File: config.mk
export PLATFORM = ihp-sg13g2
export DESIGN_NAME = tespar_epoch_extract
export DESIGN_NICKNAME = d
export VERILOG_FILES = /design/src/rtl/tespar_pkg.sv /design/src/rtl/tespar_min_detect.sv /design/src/rtl/tespar_epoch_extract.sv
export SDC_FILE = /design/constraint.sdc
export NUM_CORES = 1
export LEC_CHECK = 0
export BUFFER_PORTS_ARGS = -buffer_cell sg13g2_buf_2
export CAP_MARGIN = 15
export CORE_ASPECT_RATIO = 0.5
export CORE_UTILIZATION = 35
export CTS_CLUSTER_DIAMETER = 200
export DETAILED_ROUTE_END_ITERATION = 10
export GPL_ROUTABILITY_DRIVEN = 0
export HOLD_SLACK_MARGIN = 0.12
export PLACE_DENSITY = 0.57
export SYNTH_ARGS = -nofsm -noshare
export SYNTH_HDL_FRONTEND = slang
export SYNTH_HIERARCHICAL = 1
export SYNTH_SLANG_ARGS = --single-unit
File: constraint.sdc
create_clock -name clk -period 2.5 [get_ports clk]
set_clock_uncertainty 0.1 [all_clocks]
set_input_delay 0.25 -clock clk [delete_from_list [all_inputs] [get_ports clk]]
set_output_delay 0.25 -clock clk [all_outputs]
set_load 0.05 [all_outputs]
File: src/rtl/tespar_pkg.sv
// Shared constants and FSM state type for the TESPAR coder front end.
package tespar_pkg;

    localparam int TESPAR_D_W  = 6;
    localparam int TESPAR_S_W  = 5;
    localparam int TESPAR_DMAX = 63;
    localparam int TESPAR_SMAX = 31;

    typedef enum logic {
        IDLE = 1'b0,
        RUN  = 1'b1
    } tespar_state_t;

endpackage

File: src/rtl/tespar_min_detect.sv
// Tracks the previous magnitude and a falling flag; pulses when a fall is followed by a rise.
module tespar_min_detect
    import tespar_pkg::*;
#(
    parameter int MAG_W = 15
) (
    input  logic             clk,
    input  logic             rst,
    input  logic [MAG_W-1:0] mag_i,
    input  logic             advance_i,
    input  logic             restart_i,
    output logic             min_pulse_o
);

    logic [MAG_W-1:0] prev_q;
    logic             fall_q;

    // Equal magnitudes leave fall_q alone, so a flat-bottomed valley counts once.
    assign min_pulse_o = advance_i && fall_q && (mag_i > prev_q);

    always_ff @(posedge clk) begin
        if (rst) begin
            prev_q <= '0;
            fall_q <= 1'b0;
        end else if (restart_i) begin
            prev_q <= mag_i;
            fall_q <= 1'b0;
        end else if (advance_i) begin
            prev_q <= mag_i;
            if (mag_i < prev_q) begin
                fall_q <= 1'b1;
            end else if (mag_i > prev_q) begin
                fall_q <= 1'b0;
            end
        end
    end

endmodule

File: src/rtl/tespar_epoch_extract.sv
// Splits a signed sample stream into same-sign epochs and emits duration D and
// local-minima count S for each closed epoch with a one-cycle valid strobe.
module tespar_epoch_extract
    import tespar_pkg::*;
#(
    parameter int SAMPLE_W = 16,
    parameter int D_W      = TESPAR_D_W,
    parameter int S_W      = TESPAR_S_W
) (
    input  logic                       clk,
    input  logic                       rst,
    input  logic signed [SAMPLE_W-1:0] sample_i,
    input  logic                       sample_vld_i,
    input  logic                       flush_i,
    output logic        [D_W-1:0]      D,
    output logic        [S_W-1:0]      S,
    output logic                       polarity_o,
    output logic                       valid
);

    localparam int MAG_W = SAMPLE_W - 1;

    function automatic logic [MAG_W-1:0] abs_sat(input logic signed [SAMPLE_W-1:0] x);
        logic signed [SAMPLE_W-1:0] n;
        if (!x[SAMPLE_W-1]) begin
            return x[MAG_W-1:0];
        end
        if (x == {1'b1, {MAG_W{1'b0}}}) begin
            return {MAG_W{1'b1}};
        end
        n = -x;
        return n[MAG_W-1:0];
    endfunction

    function automatic logic [D_W-1:0] sat_inc_d(input logic [D_W-1:0] v);
        return (v == {D_W{1'b1}}) ? v : v + D_W'(1);
    endfunction

    function automatic logic [S_W-1:0] sat_inc_s(input logic [S_W-1:0] v);
        return (v == {S_W{1'b1}}) ? v : v + S_W'(1);
    endfunction

    tespar_state_t    state_q;
    logic [D_W-1:0]   dcnt_q;
    logic [S_W-1:0]   scnt_q;
    logic             pol_q;
    logic [D_W-1:0]   d_out_q;
    logic [S_W-1:0]   s_out_q;
    logic             pol_out_q;
    logic             valid_q;

    logic [MAG_W-1:0] mag_d;
    logic             pos_d;
    logic             take_d;
    logic             restart_d;
    logic             advance_d;
    logic             min_pulse_d;

    // A sample arriving together with flush is dropped; the flush wins.
    assign mag_d     = abs_sat(sample_i);
    assign pos_d     = ~sample_i[SAMPLE_W-1];
    assign take_d    = sample_vld_i && !flush_i;
    assign restart_d = take_d && ((state_q == IDLE) || (pos_d != pol_q));
    assign advance_d = take_d && (state_q == RUN) && (pos_d == pol_q);

    tespar_min_detect #(
        .MAG_W (MAG_W)
    ) u_min_detect (
        .clk         (clk),
        .rst         (rst),
        .mag_i       (mag_d),
        .advance_i   (advance_d),
        .restart_i   (restart_d),
        .min_pulse_o (min_pulse_d)
    );

    always_ff @(posedge clk) begin
        if (rst) begin
            state_q   <= IDLE;
            dcnt_q    <= '0;
            scnt_q    <= '0;
            pol_q     <= 1'b0;
            d_out_q   <= '0;
            s_out_q   <= '0;
            pol_out_q <= 1'b0;
            valid_q   <= 1'b0;
        end else begin
            valid_q <= 1'b0;
            case (state_q)
                IDLE: begin
                    if (take_d) begin
                        dcnt_q  <= D_W'(1);
                        scnt_q  <= '0;
                        pol_q   <= pos_d;
                        state_q <= RUN;
                    end
                end
                RUN: begin
                    if (flush_i) begin
                        d_out_q   <= dcnt_q;
                        s_out_q   <= scnt_q;
                        pol_out_q <= pol_q;
                        valid_q   <= 1'b1;
                        state_q   <= IDLE;
                    end else if (take_d) begin
                        if (pos_d != pol_q) begin
                            d_out_q   <= dcnt_q;
                            s_out_q   <= scnt_q;
                            pol_out_q <= pol_q;
                            valid_q   <= 1'b1;
                            dcnt_q    <= D_W'(1);
                            scnt_q    <= '0;
                            pol_q     <= pos_d;
                        end else begin
                            dcnt_q <= sat_inc_d(dcnt_q);
                            if (min_pulse_d) begin
                                scnt_q <= sat_inc_s(scnt_q);
                            end
                        end
                    end
                end
                default: state_q <= IDLE;
            endcase
        end
    end

    assign D          = d_out_q;
    assign S          = s_out_q;
    assign polarity_o = pol_out_q;
    assign valid      = valid_q;

endmodule

==> results.json, run 1 <==
{
  "run_status": "completed",
  "critPathTopFamily": "simple AND/OR/NAND/NOR gates",
  "path_common_cell": "nor4_1",
  "crit_path_cell_trace": "buf_2 > nor4_1 > and4_2 > nand2_2 > a221oi_1 > xnor2_1 > nand4_1 > nor4_1 > o21ai_1 > nand3_1 > and3_2 > nand2_1 > a21oi_1 > mux2_1",
  "drv_fanout": 0,
  "drt_iter0_drc": 118,
  "clk_pin_slew_ns": 0.03,
  "fill_cells": 908,
  "grt_max_degree": 9,
  "multi_input_area_sq_mm": 0.00271,
  "combPwrFrac_pct": 10.2,
  "r2r_end": "scnt_q[2]$_SDFFE_PP0P_",
  "dpl_worst_slack_ns": -0.0439,
  "holdPathEnd": "state_q$_SDFF_PP0_",
  "gr-usage-all-layers_pct": 5.28,
  "clock-sinks": 42,
  "nNetsFinal": 495,
  "drt-total-wl_microns": 9320,
  "die_y_microns": 120,
  "layout_setup_ws_ns": 0.202,
  "dieArea_sq_mm": 0.0247,
  "worst_hold_path_type": "input port to flip-flop",
  "syn2layout_area_growth_pct": 20.2,
  "whs_path_depth": 2,
  "dr.pass1.iters": 4,
  "worstPathRequired_ns": 2.46,
  "maxCapViolCount": 0,
  "drive_gt1_share_pct": 10.9,
  "slowest_stage": "and4_2",
  "p_sw_share_pct": 18.6,
  "worstPathArrival_ns": 2.26,
  "htreeDepth": 3,
  "cts_buffers": 9,
  "gr-total-overflow": 0,
  "clk_latency_ns": 0.17,
  "viasPerCell": 5.51,
  "ir_drop_mv": 4.38,
  "clockBufferDepth": 2,
  "yosys_most_used_dff": "dfrbpq_1",
  "grt_antenna_before_repair": 0,
  "initial_utilization_pct": 35.9,
  "cts_tree": "done",
  "reg2reg_slack_ns": 0.85,
  "die_w_microns": 205,
  "syn_area_per_cell_sq_um": 14.0,
  "r2r_start": "u_min_detect/prev_q[13]$_SDFFE_PP0P_",
  "critical_path_buf_inv_count": 1,
  "diodes": 0,
  "well_tap_count": 0,
  "layout_common_cells": "dfrbpq_1, tiehi, nor2_1, buf_1, nand2_1",
  "worstPathMaxFanout": 5,
  "grt_pass1_wl_microns": 15200,
  "finalSetupTns_ns": 0,
  "maxSlewViolCount": 0,
  "drc_errors": 0,
  "seqCellArea_sq_mm": 0.00206,
  "root_buffer": "buf_8",
  "pwr-share-seq_pct": 60.4,
  "switching_power_mw": 0.290,
  "reg2reg_depth": 9,
  "yosys_warnings": 4,
  "ys_seq_elements": 42,
  "ioPinCount": 33,
  "min_period_ns": 2.30,
  "cpPeakStageDelay_ns": 0.27,
  "slew_headroom_pct": 87.0,
  "setup.worst_path.end_class": "flip-flop",
  "tightest_slew_ns": 0.325,
  "dr_total_vias": 2638,
  "yosysSeqAreaShare_pct": 40.6,
  "core_area_sq_mm": 0.0141,
  "internal_power_mw": 1.27,
  "wl_per_cell_microns": 19.5,
  "final.period_utilization_pct": 91.9,
  "detail-route-antenna-nets": 0,
  "hold_viol": 0,
  "hp-start": "rst",
  "setup_viol": 0,
  "pwr-share-clk_pct": 29.4,
  "worstSetupPathType": "input port to flip-flop",
  "start_kind": "input port",
  "portBuffers": 32,
  "ys_types": 32,
  "row_count": 22,
  "power.density_mw_per_mm2": 256,
  "grt_pass1_vias": 2690,
  "fmax_ghz": 0.435,
  "p_leak_nw": 521,
  "synthesis.area_sq_mm": 0.00507,
  "synth_cells": 362,
  "dp.final_hpwl_microns": 7460,
  "total_power_mw": 1.56
}
[timing repair]
item	in CTS	in global routing
setup buffers	0	1
gates resized for setup	0	3
endpoints found under the hold margin	1	0
hold buffers	1	0
setup endpoints to repair	0	4
[metrics by stage]
stage                     std cells  instance area (sq um)  utilization, %  hold slack [ns]
after floorplan                 402                   5360               -            0.173
after detailed placement        462                   5820            41.2            0.190
after global placement          462                   5820            41.2            0.198
after global routing            479                   6100            43.1            0.148
final                           479                   6100            43.1            0.143
after CTS                       478                   6080            43.0            0.141
[cells by family after synthesis]
family,count (synthesis),share of synthesized area (%)
and+or+nand+nor,181,31.8
AOI/OAI and AO/OA,69,13.3
buffers and inverters,43,5.87
DFF,42,40.6
muxes,14,5.01
xor gates and xnor gates,11,3.15
other,2,0.286
[flip-flops by register name, summed over array words and instances (netlist names)]
register             cells
polarity_o               1
state_q                  1
pol_q                    1
u_min_detect/fall_q      1
u_min_detect/prev_q     15
dcnt_q                   6
S                        5
D                        6
valid                    1
scnt_q                   5
[worst max-delay path by stage]
stage                                   to  slack, ns         from  cells past startpoint
floorplan           scnt_q[2]$_SDFFE_PP0P_       0.16  sample_i[1]                     14
global placement    scnt_q[3]$_SDFFE_PP0P_      -0.03  sample_i[1]                     16
detailed placement  scnt_q[3]$_SDFFE_PP0P_      -0.04  sample_i[1]                     15
CTS                 scnt_q[3]$_SDFFE_PP0P_       0.12  sample_i[4]                     15
global route        scnt_q[3]$_SDFFE_PP0P_      -0.02  sample_i[9]                     16
finish              scnt_q[2]$_SDFFE_PP0P_       0.20  sample_i[9]                     14
[layout make-up]
class	instances	area share (%)
Multi-Input combinational cell	275	44.5
Sequential cell	42	33.8
Timing Repair Buffer	75	10.1
Tie cell	42	5.00
Clock buffer	9	3.48
Inverter	30	2.68
Clock inverter	6	0.536
[cells in the mapped netlist, types with 3 or more instances]
master / instances / area [sq um]
a21oi_1: 36 / 327
a221oi_1: 7 / 102
a22oi_1: 5 / 54.2
and3_1: 4 / 50.8
buf_1: 10 / 72.6
dfrbpq_1: 42 / 2060
inv_1: 30 / 163
mux2_1: 14 / 254
nand2_1: 38 / 276
nand2b_1: 8 / 72.6
nand3_1: 11 / 99.8
nand3b_1: 4 / 50.8
nand4_1: 5 / 54.4
nor2_1: 40 / 290
nor2b_1: 25 / 227
nor3_1: 18 / 163
nor4_1: 7 / 76.2
o21ai_1: 21 / 191
or2_1: 8 / 72.6
or3_1: 3 / 38.1
xnor2_1: 10 / 145
[metal layers]
metal / global-route usage (%) / wire (microns) / vias to the layer above
Metal1: - / - / 1457
Metal2: 12.6 / 4820 / 1158
Metal3: 8.95 / 4440 / 23
Metal4: 0 / 66 / 0
Metal5: 0 / 0 / -
[power groups by stage]
stage	registers (mW)	clock network [mW]	logic (mW)
4_1_cts	0.942	0.468	0.159
2_1_floorplan	0.949	0	0.105
3_5_place_dp	0.950	0	0.157
6_report	0.942	0.458	0.158
5_1_grt	0.943	0.495	0.180
3_3_place_gp	0.950	0	0.157
No activity file was read; power rests on OpenSTA's default activity.
==> run 2: changes to the inputs <==
- clock period: 2.5 -> 2.4 ns (I/O delays scaled with it)
==> results.json, run 2 (same netlist as run 1, synthesis figures left out) <==
{
  "slowest_stage": "and4_2",
  "crit_path_cell_trace": "buf_2 > nor4_1 > and4_2 > buf_1 > a21oi_1 > a21oi_1 > xnor2_1 > nand4_1 > buf_2 > buf_1 > a21oi_1 > a22oi_1 > nand3_1 > and3_2 > nand2_1 > a21oi_1 > mux2_1",
  "drt-total-wl_microns": 9320,
  "pwr-share-seq_pct": 60.1,
  "drive_gt1_share_pct": 11.7,
  "switching_power_mw": 0.304,
  "detail-route-antenna-nets": 0,
  "critical_path_buf_inv_count": 4,
  "path_common_cell": "a21oi_1",
  "dr_wl_metal3_microns": 4450,
  "wirelength_metal2_microns": 4840,
  "worstPathMaxFanout": 5,
  "gr-usage-all-layers_pct": 5.37,
  "htreeDepth": 3,
  "start_kind": "input port",
  "internal_power_mw": 1.33,
  "dieArea_sq_mm": 0.0247,
  "critPathTopFamily": "simple AND/OR/NAND/NOR gates",
  "portBuffers": 32,
  "combPwrFrac_pct": 10.8,
  "p_sw_share_pct": 18.6,
  "gr-total-overflow": 0,
  "power.density_mw_per_mm2": 258,
  "top_register": "u_min_detect/prev_q",
  "slew_headroom_pct": 87.0,
  "worstPathArrival_ns": 2.16,
  "setup.worst_path.end_class": "flip-flop",
  "setup_viol": 0,
  "grt_antenna_before_repair": 0,
  "cts_tree": "done",
  "wl_per_cell_microns": 18.5,
  "dr_total_vias": 2656,
  "clock-sinks": 42,
  "maxSlewViolCount": 0,
  "tightest_slew_ns": 0.326,
  "well_tap_count": 0,
  "nNetsFinal": 521,
  "placed_cell_area_sq_mm": 0.00600,
  "diodes": 0,
  "finalInstanceArea_sq_mm": 0.00633,
  "layout_common_cells": "buf_1, dfrbpq_1, tiehi",
  "cts_buffers": 9,
  "ir_drop_mv": 5.91,
  "grt_max_degree": 9,
  "cpPeakStageDelay_ns": 0.25,
  "dp.final_hpwl_microns": 7500,
  "placed_cells_incl_taps": 486,
  "final_util_pct": 44.8,
  "grt_pass1_vias": 2760,
  "worstSetupPathType": "input port to flip-flop",
  "fmax_ghz": 0.453,
  "rsz0062_at_grt": "no",
  "wl_metal4_microns": 36,
  "syn2layout_area_growth_pct": 24.7,
  "grt_pass1_wl_microns": 15400,
  "root_buffer": "buf_8",
  "viasPerCell": 5.26,
  "worst_hold_path_type": "input port to flip-flop",
  "p_leak_nw": 508,
  "largest_reg_flops": 15,
  "die_y_microns": 120,
  "mostFrequentLayoutCell": "buf_1",
  "clockBufferDepth": 2,
  "drc_errors": 0,
  "core_area_sq_mm": 0.0141,
  "ioPinCount": 33,
  "drv_fanout": 0,
  "hold_viol": 0,
  "dr.pass1.iters": 4,
  "row_count": 22,
  "drt_iter0_drc": 109,
  "finalSetupTns_ns": 0,
  "worstPathRequired_ns": 2.36,
  "clk_latency_ns": 0.17,
  "total_power_mw": 1.63,
  "run_status": "completed",
  "final.period_utilization_pct": 91.9,
  "die_w_microns": 205,
  "initial_utilization_pct": 35.9,
  "min_period_ns": 2.21,
  "clk_pin_slew_ns": 0.03,
  "pwr-share-clk_pct": 29.1,
  "fin_cells": 505,
  "maxCapViolCount": 0
}
[run 2: changes by cell type in the layout (fill, tap and decap cells not counted)]
| cell | delta |
|---|---|
| nor4_2 | +2 |
| buf_1 | +23 |
| a21oi_2 | +1 |
| nor4_1 | -2 |
| buf_2 | +3 |
| a21oi_1 | -1 |
| nor3_1 | -1 |
| nor3_2 | +1 |
[run 2: power groups by stage]
stage / registers (mW) / clock network (mW) / logic (mW)
CTS: 0.981 / 0.487 / 0.173
global placement: 0.990 / 0 / 0.171
floorplan: 0.989 / 0 / 0.109
finish: 0.982 / 0.474 / 0.176
detailed placement: 0.990 / 0 / 0.171
global route: 0.983 / 0.517 / 0.200
[run 2: worst paths after layout]
check,end,depth (start not counted),start,slack [ns]
worst max register to register,scnt_q[2]$_SDFFE_PP0P_,11,u_min_detect/prev_q[13]$_SDFFE_PP0P_,0.82
worst min register to register,u_min_detect/prev_q[0]$_SDFFE_PP0P_,2,u_min_detect/prev_q[0]$_SDFFE_PP0P_,0.21
worst min-delay path,u_min_detect/prev_q[13]$_SDFFE_PP0P_,2,rst,0.16
worst max-delay path,scnt_q[2]$_SDFFE_PP0P_,17,sample_i[8],0.19
[run 2: area by class of cell]
type / count / area [sq um]
clock buffers: 9 / 212
clock inverters: 6 / 32.7
fillers: 898 / 7810
inverters: 30 / 163
multi-input cells: 275 / 2750
flip-flops and latches: 42 / 2060
tie cells: 42 / 305
repair buffers: 101 / 809
[run 2: what timing repair did]
item                       4_1_cts  5_1_grt
hold endpoints to repair         1        0
setup buffers                    0        3
setup endpoints to repair        0        4
hold buffers                     1        0
gates resized for setup          0        7
[run 2: stage by stage]
stage	hold WS, ns	worst slack [ns]
5_1_grt	0.160	0.00772
4_1_cts	0.158	0.119
2_1_floorplan	0.173	0.0679
6_report	0.158	0.193
3_5_place_dp	0.206	-0.0600
3_3_place_gp	0.191	-0.0546
[run 2: routing by layer]
layer   up-vias  GRT usage (%)  share of wire (%)
Metal1     1507              -                  -
Metal2     1141           12.8                 52
Metal3        8           9.14                 48
Metal4        0              0               0.39
Metal5        -              0                  0
